Note: the PDK is modified. The flow below ran on IHP SG13G2 with a modified .lib file, in which the cells' delays, pin capacitances and power were randomly rescaled. The results are therefore not those of the original IHP SG13G2. The other PDK files (.lef, .gds, wire RC) are unchanged.

[src/rtl/frogger_pkg.sv]
// frogger_pkg: shared lane state type and rotation direction constants
package frogger_pkg;
  typedef enum logic {RUN, FROZEN} lane_state_t;
  localparam bit DIR_LEFT = 1'b0;
  localparam bit DIR_RIGHT = 1'b1;
endpackage

[src/rtl/lane_tick.sv]
// lane_tick: step-period counter firing tick once every speed+1 enabled cycles
module lane_tick #(
  parameter int SPEED_BITS = 8
) (
  input  logic                  clk,
  input  logic                  reset,
  input  logic                  enable,
  input  logic [SPEED_BITS-1:0] speed,
  output logic                  tick
);
  logic [SPEED_BITS-1:0] cnt;
  assign tick = enable && cnt >= speed;
  // count up while enabled, restart on a step; >= lets a lowered speed act at once
  always_ff @(posedge clk)
    if (reset) cnt <= '0;
    else if (enable) cnt <= tick ? '0 : cnt + 1'b1;
endmodule

[src/rtl/car_lane.sv]
// car_lane: rotating car pattern for one lane with freeze-on-hit and frog collision
module car_lane
  import frogger_pkg::*;
#(
  parameter int               WIDTH        = 16,
  parameter logic [WIDTH-1:0] INIT_PATTERN = 16'b0011001100110011,
  parameter bit               DIR          = DIR_RIGHT,
  parameter int               SPEED_BITS   = 8
) (
  input  logic                  clk,
  input  logic                  reset,
  input  logic                  enable,
  input  logic [SPEED_BITS-1:0] speed,
  input  logic                  hit,
  input  logic [WIDTH-1:0]      frog,
  output logic [WIDTH-1:0]      pixels,
  output logic                  collide,
  output logic                  frozen
);
  lane_state_t state;
  logic tick;
  logic [WIDTH-1:0] rotated;
  lane_tick #(.SPEED_BITS(SPEED_BITS)) u_tick (
    .clk   (clk),
    .reset (reset),
    .enable(enable && state == RUN),
    .speed (speed),
    .tick  (tick)
  );
  assign rotated = DIR == DIR_RIGHT ? {pixels[0], pixels[WIDTH-1:1]} : {pixels[WIDTH-2:0], pixels[WIDTH-1]};
  assign collide = state == RUN && |(pixels & frog);
  // lane state machine: hit wins over a step and freezes everything until reset
  always_ff @(posedge clk)
    if (reset) begin
      state  <= RUN;
      frozen <= 1'b0;
      pixels <= INIT_PATTERN;
    end else if (state == RUN) begin
      if (hit) begin
        state  <= FROZEN;
        frozen <= 1'b1;
      end else if (tick) pixels <= rotated;
    end
endmodule

[config.mk]
export PLATFORM = ihp-sg13g2
export DESIGN_NAME = car_lane
export DESIGN_NICKNAME = d
export VERILOG_FILES = /design/src/rtl/frogger_pkg.sv /design/src/rtl/lane_tick.sv /design/src/rtl/car_lane.sv
export SDC_FILE = /design/constraint.sdc
export NUM_CORES = 1
export LEC_CHECK = 0
export ABC_AREA = 1
export BUFFER_PORTS_ARGS = -buffer_cell sg13g2_buf_2
export CORE_MARGIN = 20
export CORE_UTILIZATION = 48
export DETAILED_ROUTE_END_ITERATION = 12
export HOLD_SLACK_MARGIN = 0.1
export LIB_FILES = /design/modified/sg13g2_stdcell_typ_1p20V_25C.lib
export PLACE_DENSITY = 0.89
export SLEW_MARGIN = 15
export SYNTH_ARGS = -nofsm -noshare
export SYNTH_HDL_FRONTEND = slang
export SYNTH_SLANG_ARGS = --single-unit
[constraint.sdc]
create_clock -name clk -period 1.3 [get_ports clk]
set_clock_uncertainty 0.1 [all_clocks]
set_input_delay 0.13 -clock clk [delete_from_list [all_inputs] [get_ports clk]]
set_output_delay 0.13 -clock clk [all_outputs]
set_load 0.01 [all_outputs]
[ihp-sg13g2_excerpts/config.mk]
# Excerpt of ihp-sg13g2/config.mk
# The design's config.mk overrides what is set with ?=.
export DONT_USE_CELLS += \
sg13g2_lgcp_1 \
sg13g2_sighold \
sg13g2_slgcp_1 \
sg13g2_dfrbp_2
export MIN_ROUTING_LAYER    ?= Metal2
export MAX_ROUTING_LAYER    ?= Metal5
[ihp-sg13g2_excerpts/tech.lef]
# Excerpt of ihp-sg13g2/lef/sg13g2_tech.lef
LAYER Metal1
  TYPE ROUTING ;
  DIRECTION HORIZONTAL ;
  PITCH 0.42 ;
  WIDTH 0.16 ;
END Metal1
LAYER Metal2
  TYPE ROUTING ;
  DIRECTION VERTICAL ;
  PITCH 0.48 ;
  WIDTH 0.20 ;
END Metal2
LAYER Metal3
  TYPE ROUTING ;
  DIRECTION HORIZONTAL ;
  PITCH 0.42 ;
  WIDTH 0.20 ;
END Metal3
LAYER Metal4
  TYPE ROUTING ;
  DIRECTION VERTICAL ;
  PITCH 0.48 ;
  WIDTH 0.20 ;
END Metal4
LAYER Metal5
  TYPE ROUTING ;
  DIRECTION HORIZONTAL ;
  PITCH 0.42 ;
  WIDTH 0.20 ;
END Metal5
# Excerpt of ihp-sg13g2/lef/sg13g2_stdcell.lef
SITE CoreSite
  CLASS CORE ;
  SIZE 0.48 BY 3.78 ;
END CoreSite
[ihp-sg13g2_excerpts/setRC.tcl]
# Excerpt of ihp-sg13g2/setRC.tcl
# kohm/um and pF/um, for estimates until the routed wires are extracted.
set_layer_rc -layer Metal2 -resistance 2.53519E-03 -capacitance 1.69121E-04
set_layer_rc -layer Metal3 -resistance 1.54329E-03 -capacitance 1.82832E-04
set_layer_rc -layer Metal4 -resistance 6.31424E-04 -capacitance 1.66454E-04
set_layer_rc -layer Metal5 -resistance 6.84051E-04 -capacitance 8.57431E-05
set_wire_rc -signal -resistance 2.07259E-03 -capacitance 1.73072E-04
set_wire_rc -clock -resistance 2.48603E-03 -capacitance 1.44812E-04
[ihp-sg13g2_excerpts/modified/cells.lib]
/* modified .lib: these are not the original PDK's values */
/* Excerpt of the modified library that the flow read. It holds, for a selection of cell families,
   the type with the most instances after synthesis of run 1. Some cells of the worst setup path
   after synthesis of run 1 are included. Some of that path's arcs have their delay table, with only
   the index points near the path's slews and loads. Further tables are examples, with their first
   few index points only. Everything else is left out. */
/* /design/modified/sg13g2_stdcell_typ_1p20V_25C.lib (modified) */
library (sg13g2_stdcell_typ_1p20V_25C) {
  delay_model : table_lookup;
  capacitive_load_unit (1,pf);
  leakage_power_unit : "1pW";
  time_unit : "1ns";
  voltage_unit : "1V";
  nom_voltage : 1.2;
  power_lut_template (POWER_7x7ds1) {
    variable_1 : input_transition_time;
    variable_2 : total_output_net_capacitance;
  }
  lu_table_template (TIMING_DELAY_7x7ds1) {
    variable_1 : input_net_transition;
    variable_2 : total_output_net_capacitance;
  }
  power_lut_template (passive_POWER_7x1ds1) {
    variable_1 : input_transition_time;
  }
  cell (sg13g2_a22oi_1) {
    area : 10.8486;
    cell_leakage_power : 87.485;
    pin (Y) {
      direction : "output";
      function : "!((A1*A2)+(B1*B2))";
      max_capacitance : 0.3;
      timing () {
        related_pin : "A1";
        timing_sense : negative_unate;
        timing_type : combinational;
        cell_rise (TIMING_DELAY_7x7ds1) {
          index_1 ("0.0186, 0.0966");
          index_2 ("0.001, 0.0234");
          values ( \
            "0.0681349, 0.233793", \
            "0.103355, 0.275759" \
          );
        }
      }
    }
    pin (A1) {
      direction : "input";
      capacitance : 0.00366226;
    }
    pin (A2) {
      direction : "input";
      capacitance : 0.00365291;
    }
    pin (B1) {
      direction : "input";
      capacitance : 0.00358469;
    }
    pin (B2) {
      direction : "input";
      capacitance : 0.00355816;
    }
  }
  cell (sg13g2_buf_8) {
    area : 23.5872;
    cell_leakage_power : 477.956;
    pin (X) {
      direction : "output";
      function : "A";
      max_capacitance : 2.4;
      timing () {
        related_pin : "A";
        timing_sense : positive_unate;
        timing_type : combinational;
        cell_rise (TIMING_DELAY_7x7ds1) {
          index_1 ("0.174, 0.3294");
          index_2 ("0.001, 0.1872, 0.312");
          values ( \
            "0.170317, 0.279729, 0.342547", \
            "0.221535, 0.337373, 0.399684" \
          );
        }
      }
    }
    pin (A) {
      direction : "input";
      capacitance : 0.00813749;
    }
  }
  cell (sg13g2_dfrbpq_1) {
    area : 48.9888;
    cell_leakage_power : 296.099;
    pin (Q) {
      direction : "output";
      function : "IQ";
      max_capacitance : 0.3;
      timing () {
        related_pin : "CLK";
        timing_sense : non_unate;
        timing_type : rising_edge;
        cell_rise (TIMING_DELAY_7x7ds1) {
          index_1 ("0.0186, 0.0966");
          index_2 ("0.001, 0.0234, 0.039");
          values ( \
            "0.142244, 0.201616, 0.241034", \
            "0.176434, 0.236329, 0.275852" \
          );
        }
      }
    }
    pin (CLK) {
      direction : "input";
      capacitance : 0.00340671;
      internal_power () {
        rise_power (passive_POWER_7x1ds1) {
          index_1 ("0.0186, 0.0966");
          values ( \
            "0.0058548, 0.00565007" \
          );
        }
      }
    }
    pin (D) {
      direction : "input";
      capacitance : 0.00174613;
    }
    pin (RESET_B) {
      direction : "input";
      capacitance : 0.00625659;
    }
    ff (IQ,IQN) {
      clear : "RESET_B'";
      clocked_on : "CLK";
      next_state : "D";
    }
  }
  cell (sg13g2_inv_1) {
    area : 5.4432;
    cell_leakage_power : 54.8128;
    pin (Y) {
      direction : "output";
      function : "!(A)";
      max_capacitance : 0.3;
      internal_power () {
        related_pin : "A";
        rise_power (POWER_7x7ds1) {
          index_1 ("0.0186, 0.0966");
          index_2 ("0.001, 0.0234");
          values ( \
            "0.00124506, 0.00160107", \
            "0.00124469, 0.0014029" \
          );
        }
      }
    }
    pin (A) {
      direction : "input";
      capacitance : 0.00278143;
    }
  }
  cell (sg13g2_inv_2) {
    area : 7.2576;
    pin (Y) {
      direction : "output";
      function : "!(A)";
      max_capacitance : 0.6;
      timing () {
        related_pin : "A";
        timing_sense : negative_unate;
        timing_type : combinational;
        cell_fall (TIMING_DELAY_7x7ds1) {
          index_1 ("0.0186, 0.0966");
          index_2 ("0.001, 0.0468");
          values ( \
            "0.0211094, 0.0874336", \
            "0.0417461, 0.143044" \
          );
        }
      }
    }
    pin (A) {
      direction : "input";
      capacitance : 0.00550463;
    }
  }
  cell (sg13g2_nand2_1) {
    area : 7.2576;
    cell_leakage_power : 43.8726;
    pin (Y) {
      direction : "output";
      function : "!(A*B)";
      max_capacitance : 0.3;
      timing () {
        related_pin : "A";
        timing_sense : negative_unate;
        timing_type : combinational;
        cell_rise (TIMING_DELAY_7x7ds1) {
          index_1 ("0.0186, 0.0966, 0.174");
          index_2 ("0.001, 0.0234, 0.039");
          values ( \
            "0.0295334, 0.112918, 0.169125", \
            "0.0568173, 0.168367, 0.226578", \
            "0.0704331, 0.2123, 0.277464" \
          );
        }
      }
    }
    pin (A) {
      direction : "input";
      capacitance : 0.00378057;
    }
    pin (B) {
      direction : "input";
      capacitance : 0.00390134;
    }
  }
  cell (sg13g2_nor2_1) {
    area : 7.2576;
    cell_leakage_power : 72.1434;
    pin (Y) {
      direction : "output";
      function : "!(A+B)";
      max_capacitance : 0.3;
      internal_power () {
        related_pin : "B";
        rise_power (POWER_7x7ds1) {
          index_1 ("0.0186, 0.0966, 0.174");
          index_2 ("0.001, 0.0234");
          values ( \
            "0.00173909, 0.00206437", \
            "0.00167415, 0.00186717", \
            "0.00179412, 0.00184995" \
          );
        }
      }
    }
    pin (A) {
      direction : "input";
      capacitance : 0.00297987;
    }
    pin (B) {
      direction : "input";
      capacitance : 0.00286068;
    }
  }
  cell (sg13g2_nor2b_2) {
    area : 12.7008;
    pin (Y) {
      direction : "output";
      function : "!(A+!B_N)";
      max_capacitance : 0.6;
      timing () {
        related_pin : "A";
        timing_sense : negative_unate;
        timing_type : combinational;
        cell_rise (TIMING_DELAY_7x7ds1) {
          index_1 ("0.0186, 0.0966");
          index_2 ("0.001, 0.0468");
          values ( \
            "0.0316436, 0.171926", \
            "0.0528445, 0.20831" \
          );
        }
      }
    }
    pin (A) {
      direction : "input";
      capacitance : 0.00555822;
    }
    pin (B_N) {
      direction : "input";
      capacitance : 0.00262686;
    }
  }
  cell (sg13g2_nor3_2) {
    area : 16.3296;
    pin (Y) {
      direction : "output";
      function : "!(A+B+C)";
      max_capacitance : 0.6;
      timing () {
        related_pin : "B";
        timing_sense : negative_unate;
        timing_type : combinational;
        cell_rise (TIMING_DELAY_7x7ds1) {
          index_1 ("0.0186, 0.0966");
          index_2 ("0.001, 0.0468");
          values ( \
            "0.0666384, 0.277477", \
            "0.0919209, 0.307443" \
          );
        }
      }
      timing () {
        related_pin : "C";
        timing_sense : negative_unate;
        timing_type : combinational;
        cell_rise (TIMING_DELAY_7x7ds1) {
          index_1 ("0.0186, 0.0966");
          index_2 ("0.001, 0.0468, 0.078");
          values ( \
            "0.0476868, 0.261132, 0.402482", \
            "0.0716132, 0.291324, 0.433413" \
          );
        }
      }
    }
    pin (A) {
      direction : "input";
      capacitance : 0.0056445;
    }
    pin (B) {
      direction : "input";
      capacitance : 0.00563676;
    }
    pin (C) {
      direction : "input";
      capacitance : 0.00546041;
    }
  }
  cell (sg13g2_o21ai_1) {
    area : 9.072;
    cell_leakage_power : 93.7136;
    pin (Y) {
      direction : "output";
      function : "!((A1+A2)*B1)";
      max_capacitance : 0.3;
      timing () {
        related_pin : "A1";
        timing_sense : negative_unate;
        timing_type : combinational;
        cell_rise (TIMING_DELAY_7x7ds1) {
          index_1 ("0.0186, 0.0966");
          index_2 ("0.001, 0.0234, 0.039");
          values ( \
            "0.108283, 0.362276, 0.536194", \
            "0.154464, 0.414772, 0.589149" \
          );
        }
      }
    }
    pin (A1) {
      direction : "input";
      capacitance : 0.00354013;
    }
    pin (A2) {
      direction : "input";
      capacitance : 0.00350763;
    }
    pin (B1) {
      direction : "input";
      capacitance : 0.00337011;
    }
  }
  cell (sg13g2_tiehi) {
    area : 7.2576;
    cell_leakage_power : 28.4524;
    pin (L_HI) {
      direction : "output";
      function : "1";
    }
  }
  cell (sg13g2_xnor2_1) {
    area : 14.5152;
    cell_leakage_power : 159.709;
    pin (Y) {
      direction : "output";
      function : "!(A^B)";
      max_capacitance : 0.3;
      timing () {
        related_pin : "A";
        timing_sense : non_unate;
        timing_type : combinational;
        cell_rise (TIMING_DELAY_7x7ds1) {
          index_1 ("0.0186, 0.0966");
          index_2 ("0.001, 0.0234, 0.039");
          values ( \
            "0.0761545, 0.260981, 0.386886", \
            "0.114713, 0.306016, 0.432431" \
          );
        }
      }
    }
    pin (A) {
      direction : "input";
      capacitance : 0.00511583;
    }
    pin (B) {
      direction : "input";
      capacitance : 0.00463036;
    }
  }
}
Results with the modified .lib:
# The excerpt's cells in the synthesized netlist of run 1
# synth_cell_usage
lib_cell,n,area_um2
nor2_1,42,304.8
inv_1,28,152.4
dfrbpq_1,26,1273.7
nand2_1,19,137.9
nor3_2,9,147.0
inv_2,8,58.1
a22oi_1,6,65.1
nor2b_2,5,63.5
buf_8,2,47.2
xnor2_1,1,14.5
o21ai_1,1,9.1
tiehi,1,7.3
types not in the excerpt (13),50,499.0
total,198,2779.4

# Slew, load and delay along the worst setup path after synthesis of run 1
# No wires, ideal clock.
# synth_path_start
kind,register to register
launch_clock_arrival_ns,0.0000
# synth_arcs
lib_cell,pins,edges,input_transition_ns,output_load_pF,arc_delay_ns,out_arrival_ns
dfrbpq_1,CLK to Q,rise to rise,0.0000,0.0122,0.1637,0.1637
nor2_1,A to Y,rise to fall,0.0548,0.0057,0.0517,0.2154
nor2_2,A to Y,fall to rise,0.0364,0.0056,0.0606,0.2760
inv_2,A to Y,rise to fall,0.0453,0.0054,0.0356,0.3116
nor2_2,B to Y,fall to rise,0.0234,0.0029,0.0394,0.3511
nor2b_1,A to Y,rise to fall,0.0326,0.0054,0.0379,0.3889
nor2b_2,A to Y,fall to rise,0.0320,0.0029,0.0413,0.4302
nor2b_1,A to Y,rise to fall,0.0339,0.0054,0.0383,0.4685
nor2b_2,A to Y,fall to rise,0.0327,0.0057,0.0502,0.5187
nor2b_2,A to Y,rise to fall,0.0454,0.0080,0.0378,0.5565
buf_8,A to X,fall to fall,0.0321,0.0296,0.1145,0.6710
nor3_2,C to Y,fall to rise,0.0389,0.0315,0.1971,0.8681
buf_8,A to X,rise to rise,0.2369,0.0376,0.2131,1.0811
nor2_1,B to Y,rise to fall,0.0598,0.0056,0.0480,1.1292
nor3_2,B to Y,fall to rise,0.0413,0.0017,0.0774,1.2066
# synth_capture
t_arrival_ns,1.2066
t_required_ns,1.0812
slack_ns,-0.1254

Results with the modified .lib:
==> impl_metrics.py, run 1 <==
metrics = {
    "sta": {
        "worstMarginPinSlew_ns": 0.3866,
        "fin_crit_ns": 1.692,
        "fmax_mhz": 590.9,
        "max_slew_margin": 0.8458,
        "drv_fanout": 0,
        "slew_violations": 0,
        "whs_ns": 0.1380,
        "setup_viol": 25,
        "finalWorstSetupSlack_ns": -0.3922,
        "hold_violations": 0,
        "fin_setup_tns_ns": -4.445,
        "rsz0062_at_grt": "true",
        "fin_crit_sh": 1.302,
    },
    "finish": {
        "design_area_sq_um": 4093,
        "final_common_cell": "buf_2",
        "post-route-util": 0.7515,
        "drive_above_1_share": 0.4495,
        "diodes": 0,
        "nNetsFinal": 334,
        "layout_common_cells": "46 x buf_2, 27 x buf_1, 26 x tiehi",
        "fin_cells": 307,
        "area_growth_syn_to_layout_pct": 47.26,
    },
    "detailed_routing": {
        "drc": 0,
        "vias": 1697,
        "ant_nets": 0,
        "wl_metal3_um": 2877,
        "wl_metal4_um": 531,
        "viasPerCell": 5.528,
        "wl_per_cell_um": 25.15,
        "wl_metal2_um": 4312,
        "drtIter0Drc": 125,
        "wirelength_um": 7722,
        "dr.pass1.iters": 4,
    },
    "logic_synthesis": {
        "avgSynthCellArea_sq_um": 14.04,
        "syn-cell-area_sq_um": 2780,
        "synth_cell_types": 25,
        "ys_ff_latch": 26,
        "synth_seq_area_share": 0.4583,
        "synth_top_area_share": 0.4583,
        "postSynthCellCount": 198,
        "synth_top_area_cell": "dfrbpq_1",
        "synth_area_leaders": "dfrbpq_1 46%, nor2_1 11%, inv_1 5.5%, nor3_2 5.3%, nor2b_1 5.2%",
        "yosysWarnings": 1,
    },
    "worst_setup_path": {
        "arrival_ns": 1.46,
        "startpoint_type": "flip-flop",
        "critical_path.max_fanout": 2,
        "critical_path_required_ns": 1.07,
        "crit_type": "reg2out",
        "end_kind": "output pin",
    },
    "global_route": {
        "grt_usage": 0.06624,
        "grt_pass1_wl_um": 9842,
        "antenna_found_initial": 0,
        "grt_pass1_vias": 1527,
        "grt_max_degree": 9,
        "overflow": 0,
    },
    "power": {
        "p_total_uw": 984.7,
        "p_leak_nw": 70.38,
        "power_density_nw_per_um2": 240.6,
        "worst_ir_drop_vdd_mv": 1.962,
    },
    "place": {
        "post-place-ws_ns": -0.1502,
        "place_inst": 284,
        "routabilityCongestion": 0.5401,
        "portBuffers": 45,
        "dp_hpwl_um": 4843,
        "post_dp_cell_area_sq_um": 3485,
    },
    "run_status": {
        "outcome": "finished, violations left",
        "violations": "setup timing",
    },
    "clock_network": {
        "clk_latency_ns": 0.31,
        "clk_pin_slew_ns": 0.08,
        "numClockSinks": 26,
        "cts_buffer_depth": 2,
        "cts_buffers": 5,
        "cts_tree": "done",
        "htreeDepth": 2,
        "cts_root_buffer": "buf_4",
    },
    "floorplanning": {
        "die_w_um": 116.1,
        "fp.dieH_um": 116.1,
        "ios": 46,
        "fp.dieArea_sq_um": 13480,
        "rows": 19,
        "floorplan.initialDensity": 0.5103,
        "coreArea_sq_um": 5447,
        "num_tap_cells": 0,
    },
    "flow_run": {
        "max_cap_violations": 0,
    },
    "worst_hold_path": {
        "hold_class": "in2reg",
    },
}
-- cells by family after synthesis --
| kind of cell | after synthesis | synth area share |
|---|---|---|
| simple gates | 116 | 0.3799 |
| buf+inv | 42 | 0.1071 |
| flops | 26 | 0.4583 |
| compound gates | 11 | 0.04170 |
| xor+xnor | 2 | 0.01044 |
| other cells | 1 | 0.002611 |
-- worst max-delay path, stage by stage, from the launching register on --
cell and delay [ns]:
dfrbpq_2 0.20, nand2_2 0.05, nand2_2 0.07, a221oi_1 0.17
nand4_1 0.32, nor3_2 0.16, nor2_1 0.06, buf_2 0.13
-- final timing paths --
kind	cells past startpoint	slack (ns)	startpoint	end
max	7	-0.39	pixels[2]	collide
min	4	0.14	hit	pixels[8]
max reg2reg	14	-0.22	u_tick.cnt[0]	pixels[4]
min reg2reg	2	0.22	u_tick.cnt[6]	u_tick.cnt[6]
-- timing repair --
action                                 in CTS  in global routing
endpoints found under the hold margin      11                  0
gates resized for setup                    13                 43
hold buffers                                4                  0
pin swaps                                   3                 25
setup endpoints to repair                  25                 25
setup buffers                               5                  6
-- synth_stat cells --
| cell type | instances |
|---|---|
| dfrbpq_1 | 26 |
| nor2_2 | 3 |
| a221oi_1 | 1 |
| nor4_1 | 9 |
| buf_1 | 2 |
| buf_4 | 1 |
| nor3_1 | 7 |
| a22oi_1 | 6 |
| inv_2 | 8 |
| o21ai_1 | 1 |
| nand2_2 | 3 |
| nand3_1 | 1 |
| xor2_1 | 1 |
| inv_1 | 28 |
| nor2_1 | 42 |
| buf_8 | 2 |
| nor3_2 | 9 |
| tiehi | 1 |
| a21oi_1 | 3 |
| xnor2_1 | 1 |
| nor2b_2 | 5 |
| nand4_1 | 2 |
| nand2_1 | 19 |
| inv_4 | 1 |
| nor2b_1 | 16 |
-- flip-flops by register name, indices dropped and copies added (netlist names) --
register    flops
pixels         16
state           1
u_tick.cnt      8
frozen          1
-- metal layers --
layer / track usage / part of all wire / up-vias
Metal1: - / - / 828
Metal2: 0.1895 / 0.56 / 785
Metal3: 0.08880 / 0.37 / 84
Metal4: 0 / 0.069 / 0
Metal5: 0 / 0 / -
-- power breakdown --
part	internal (mW)	total [mW]	switching, mW
clock	0.109	0.308	0.199
combinational	0.0369	0.117	0.0801
sequential	0.554	0.560	0.00555
-- area by class of cell --
| cell class | count | area, sq um |
|---|---|---|
| Clock buffer | 8 | 108.9 |
| Fill cell | 227 | 1354 |
| Inverter | 37 | 252.2 |
| Multi-Input combinational cell | 129 | 1403 |
| Sequential cell | 26 | 1286 |
| Tie cell | 26 | 188.7 |
| Timing Repair Buffer | 81 | 854.6 |
(Power assumes the default switching activity.)
==> run 2, diff against run 1 <==
Settings changed: CORE_UTILIZATION 48 to 57, PLACE_DENSITY 0.89 to 0.95.
Clock period 1.3 ns to 2.14 ns, I/O delays scaled along.
Results with the modified .lib:
==> run 2 against run 1 <==
  * The run now ends clean
  * Core utilization up 2.1 points
  * Via count decreased by 14%
  * Global-route usage up 0.55 points
  * Count of clock-buffer cells in the layout is 1 lower
  * Critical path depth unchanged
  * Highest routed layer unchanged
==> impl_metrics.py, run 2 (synthesized netlist as in run 1, its figures left out) <==
metrics = {
    "clock_network": {
        "numClockSinks": 26,
        "cts_resized": 0,
        "clk_latency_ns": 0.30,
        "cts_root_buffer": "buf_4",
        "clk_pin_slew_ns": 0.08,
        "cts_buffers": 5,
        "cts_tree": "done",
        "postCtsSetupRepairBufs": 0,
        "htreeDepth": 2,
        "cts_buffer_depth": 2,
    },
    "finish": {
        "drive_above_1_share": 0.2924,
        "largest_reg_flops": 16,
        "fillers": 194,
        "diodes": 0,
        "post-route-util": 0.7724,
        "layout_common_cells": "45 x buf_2, 42 x nor2_1, 28 x inv_1",
        "reg_top3": "pixels x16, u_tick.cnt x8",
        "top_register": "pixels",
        "nNetsFinal": 305,
        "final_common_cell": "buf_2",
        "area_growth_syn_to_layout_pct": 24.28,
    },
    "sta": {
        "fmax_mhz": 578.3,
        "setup_viol": 0,
        "rsz0062_at_grt": "false",
        "worstMarginPinSlew_ns": 0.4108,
        "hold_violations": 0,
        "fin_crit_sh": 0.8081,
        "whs_ns": 0.1717,
        "slew_violations": 0,
        "finalWorstSetupSlack_ns": 0.4107,
        "drv_fanout": 0,
        "fin_setup_tns_ns": 0,
        "fin_crit_ns": 1.729,
        "max_slew_margin": 0.8362,
    },
    "worst_setup_path": {
        "end_kind": "output pin",
        "startpoint_type": "flip-flop",
        "critical_path_required_ns": 1.83,
        "arrival_ns": 1.42,
        "crit_type": "reg2out",
        "critical_path.max_fanout": 4,
    },
    "detailed_routing": {
        "wl_per_cell_um": 21.16,
        "vias": 1452,
        "wirelength_um": 5860,
        "drtIter0Drc": 172,
        "dr.pass1.iters": 4,
        "drc": 0,
        "ant_nets": 0,
        "viasPerCell": 5.242,
    },
    "power": {
        "p_total_uw": 576.5,
        "worst_ir_drop_vdd_mv": 1.624,
        "p_sw_uw": 159.4,
        "p_comb_frac": 0.095,
        "switching_share": 0.2764,
        "power_density_nw_per_um2": 166.9,
        "p_leak_nw": 49.62,
        "sequentialPowerShare": 0.588,
        "p_int_uw": 417.1,
        "clockPowerShare": 0.317,
    },
    "place": {
        "post-place-ws_ns": 0.4285,
        "routabilityCongestion": 0.4975,
        "portBuffers": 45,
        "dp_hpwl_um": 4720,
    },
    "global_route": {
        "overflow": 0,
        "grt_pass1_vias": 1488,
        "grt_pass1_wl_um": 9424,
        "grt_usage": 0.07169,
        "grt_max_degree": 9,
        "antenna_found_initial": 0,
    },
    "floorplanning": {
        "fp.dieArea_sq_um": 12060,
        "rows": 17,
        "coreArea_sq_um": 4473,
        "fp.dieH_um": 109.8,
        "num_tap_cells": 0,
        "ios": 46,
        "floorplan.initialDensity": 0.6215,
        "die_w_um": 109.8,
    },
    "worst_hold_path": {
        "hold_class": "in2reg",
    },
    "flow_run": {
        "max_cap_violations": 0,
    },
    "run_status": {
        "outcome": "completed",
    },
}
## run 2: cell count changes in the layout (fill, tap and decap cells not counted), sizes merged
cell,change
dlygate4sd3,-3
buf,-27
## run 2: area by class of cell
cell class	count	area [sq um]	share of cell area
Sequential cell	26	1274	0.3687
Multi-Input combinational cell	129	1201	0.3477
Timing Repair Buffer	52	468.1	0.1355
Inverter	37	221.4	0.06408
Tie cell	26	188.7	0.05462
Clock buffer	7	101.6	0.02941
## run 2: timing repair
item | CTS | global route
hold buffers | 1 | 0
hold endpoints to repair | 4 | 0
setup endpoints to repair | 0 | 0
## run 2: power by group through the flow
stage | sequential (mW) | clock, mW | combinational (mW)
finish | 0.339 | 0.183 | 0.0546
global route | 0.339 | 0.207 | 0.0613
CTS | 0.339 | 0.188 | 0.0531
detailed placement | 0.346 | 0 | 0.0518
global placement | 0.346 | 0 | 0.0504
floorplan | 0.346 | 0 | 0.0317
## run 2: worst paths after layout
path,startpoint,to,slack (ns),depth (start not counted)
worst max-delay path,pixels[2],collide,0.41,7
worst min-delay path,hit,pixels[13],0.17,4
worst max register to register,state,pixels[14],0.45,8
worst min register to register,frozen,frozen,0.20,2
## run 2: critical path, cell delays in order, from the launching register on
cell,delay [ns]
dfrbpq_1,0.22
nand2_1,0.07
nand2_1,0.10
a221oi_1,0.15
nand4_1,0.18
nor3_1,0.20
nor2_1,0.07
buf_2,0.13
## run 2: per-stage QoR
stage | instance area, sq um | instances
detailed placement | 3337 | 269
floorplan | 2961 | 223
CTS | 3455 | 277
finish | 3455 | 277
global placement | 3337 | 269
global route | 3455 | 277
## run 2: metal layers
layer | global-route usage | part of all wire | routed length, um | up-vias
Metal2 | 0.1876 | 0.56 | 3277 | 658
Metal4 | 0.001975 | 0.031 | 179 | 0
Metal1 | - | - | - | 771
Metal5 | 0 | 0 | 0 | -
Metal3 | 0.1078 | 0.41 | 2404 | 23
==> run 3, diff against run 2 <==
Settings changed: ABC_AREA 1 to 0, CORE_UTILIZATION 57 to 47, PLACE_DENSITY 0.95 to 0.89.
Clock period 2.14 ns to 1.4 ns, I/O delays scaled along.
Results with the modified .lib:
==> run 3 against run 2 <==
  * The flow now finishes with violations (setup timing)
  * Final cell count is 3.6% lower
  * Count of clock-buffer cells in the layout up 1
  * Sequential power up 53%
  * Core utilization is 5.1 points lower
  * Via count decreased by 10%
  * Register-to-register slack got worse by 0.96 ns
  * Sequential share of layout area is 1.0 points lower
  * Non-clock buffer count rose by 37
  * First-iteration DRC count fell by 40%
  * Combinational power increased by 53%
  * Critical path depth rose by 2
  * Critical path type is now reg2reg
  * Critical endpoint is now pixels[15]
  * Highest routed layer unchanged
==> impl_metrics.py, run 3 <==
metrics = {
    "global_route": {
        "antenna_found_initial": 0,
        "grt_pass1_vias": 1276,
        "grt_pass1_wl_um": 8258,
        "grt_usage": 0.06018,
        "overflow": 0,
        "grt_max_degree": 9,
    },
    "floorplanning": {
        "floorplan.initialDensity": 0.5105,
        "ios": 46,
        "coreArea_sq_um": 4997,
        "fp.dieArea_sq_um": 12920,
        "num_tap_cells": 0,
        "rows": 18,
        "fp.dieH_um": 113.7,
        "die_w_um": 113.7,
    },
    "sta": {
        "worstMarginPinSlew_ns": 0.2571,
        "setup_viol": 24,
        "max_slew_margin": 0.8975,
        "fin_setup_tns_ns": -9.279,
        "fin_crit_ns": 1.910,
        "fin_crit_sh": 1.364,
        "drv_fanout": 0,
        "hold_violations": 0,
        "fmax_mhz": 523.6,
        "slew_violations": 0,
        "rsz0062_at_grt": "true",
        "finalWorstSetupSlack_ns": -0.5099,
    },
    "detailed_routing": {
        "wl_metal2_um": 3623,
        "wirelength_um": 5546,
        "viasPerCell": 4.880,
        "ant_nets": 0,
        "drc": 0,
        "drtIter0Drc": 104,
        "vias": 1303,
        "wl_metal4_um": 162,
        "dr.pass1.iters": 4,
        "wl_metal3_um": 1760,
        "wl_per_cell_um": 20.77,
    },
    "power": {
        "p_total_uw": 887.2,
        "worst_ir_drop_vdd_mv": 2.276,
        "p_leak_nw": 62.27,
        "power_density_nw_per_um2": 246.0,
    },
    "finish": {
        "final_common_cell": "buf_2",
        "top_register": "pixels",
        "post-route-util": 0.7219,
        "area_growth_syn_to_layout_pct": 41.39,
        "drive_above_1_share": 0.3071,
        "layout_common_cells": "49 x buf_2, 36 x buf_1, 26 x tiehi",
        "nNetsFinal": 294,
        "fillers": 227,
        "largest_reg_flops": 16,
        "diodes": 0,
        "reg_top3": "pixels x16, u_tick.cnt x8",
    },
    "logic_synthesis": {
        "synthFlopType": "dfrbpq_1",
        "synth_top_area_share": 0.4993,
        "avgSynthCellArea_sq_um": 17.12,
        "synth_cell_types": 27,
        "synth_top_area_cell": "dfrbpq_1",
        "synth_seq_area_share": 0.4993,
        "synth_area_leaders": "dfrbpq_1 50%, nor2_1 6.0%, nor2b_1 4.6%, o21ai_1 3.9%, and2_1 3.6%",
        "ys_ff_latch": 26,
        "postSynthCellCount": 149,
        "syn-cell-area_sq_um": 2551,
        "yosysWarnings": 1,
        "synth_commonest_cells": "26 x dfrbpq_1, 21 x nor2_1, 13 x nor2b_1, 11 x o21ai_1, 10 x and2_1",
        "yosysMostFrequentCell": "dfrbpq_1",
    },
    "worst_setup_path": {
        "critical_path_required_ns": 1.49,
        "arrival_ns": 2.00,
        "startpoint_type": "flip-flop",
        "critical_path.max_fanout": 8,
        "crit_type": "reg2reg",
        "end_kind": "flip-flop",
    },
    "clock_network": {
        "cts_buffer_depth": 2,
        "clk_latency_ns": 0.30,
        "cts_root_buffer": "buf_4",
        "htreeDepth": 2,
        "numClockSinks": 26,
        "clk_pin_slew_ns": 0.08,
        "cts_tree": "done",
        "cts_buffers": 5,
    },
    "run_status": {
        "violations": "setup timing",
        "outcome": "finished, violations left",
    },
    "flow_run": {
        "max_cap_violations": 0,
    },
    "place": {
        "routabilityCongestion": 0.4885,
        "dp_hpwl_um": 4340,
        "portBuffers": 45,
    },
    "worst_hold_path": {
        "hold_class": "in2reg",
    },
}
==> run 3: cell count changes after synthesis, sizes merged, moves of 9 or more <==
cell	before	now
inv	37	7
nor2	45	21
and2	0	10
o21ai	1	11
nand2b	0	9
nand2	22	7
nor3	16	1
==> run 3: cells by family after synthesis <==
group                  count (synthesis)  synth area share
AND/OR/NAND/NOR                       70            0.2376
AO/OA/AOI/OAI                         26            0.1066
flip-flops                            26            0.4993
buffers and inverters                 11           0.05406
multiplexers                           8           0.05975
XOR/XNOR                               7           0.03983
other                                  1          0.002845
==> run 3: routing by layer <==
layer / global-route usage / vias to the layer above / part of all wire
Metal1: - / 734 / -
Metal2: 0.1788 / 533 / 0.65
Metal3: 0.07554 / 36 / 0.32
Metal4: 0 / 0 / 0.029
Metal5: 0 / - / 0
==> run 3: power by group <==
group | internal [mW] | switching (mW) | total (mW)
Sequential | 0.515 | 0.00293 | 0.517
Combinational | 0.0295 | 0.0542 | 0.0837
Clock | 0.101 | 0.185 | 0.286
==> run 3: layout make-up <==
class,instances,area (sq um),area share
multi-input cells,111,1154,0.3199
flip-flops and latches,26,1294,0.3587
clock buffers,8,108.9,0.03018
inverters,7,38.10,0.01056
tie cells,26,188.7,0.05231
repair buffers,89,823.7,0.2284
==> run 3: worst paths after layout <==
check | start | endpoint | slack, ns | cells after the start
worst min-delay path | hit | state | 0.14 | 4
worst min register to register | pixels[13] | pixels[13] | 0.27 | 2
worst max register to register | u_tick.cnt[0] | pixels[15] | -0.51 | 9
worst max-delay path | u_tick.cnt[0] | pixels[15] | -0.51 | 9
==> run 3: critical path: stages (launching register included) <==
cell and delay [ns]:
dfrbpq_2 0.18, nand2b_1 0.10, a221oi_1 0.26, buf_1 0.20, nor4_1 0.06, a221oi_1 0.19, buf_8 0.23, buf_16 0.13
mux2_1 0.22, and2_1 0.14
==> run 3: through the flow <==
| step | hold slack, ns | worst slack, ns | cell area (sq um) | cells |
|---|---|---|---|---|
| after floorplan | 0.09430 | -0.4124 | 2740 | 174 |
| after global placement | 0.1685 | -0.5060 | 3378 | 250 |
| after detailed placement | 0.1826 | -0.5477 | 3378 | 250 |
| after CTS | 0.1283 | -0.5021 | 3531 | 261 |
| after global routing | 0.1463 | -0.6057 | 3607 | 267 |
| final | 0.1402 | -0.5099 | 3607 | 267 |
==> run 3: repair_timing <==
item,CTS,global route
pin swaps,4,9
setup buffers,1,6
hold buffers,2,0
endpoints found under the hold margin,3,0
gates resized for setup,2,13
endpoints found under the setup margin,24,25
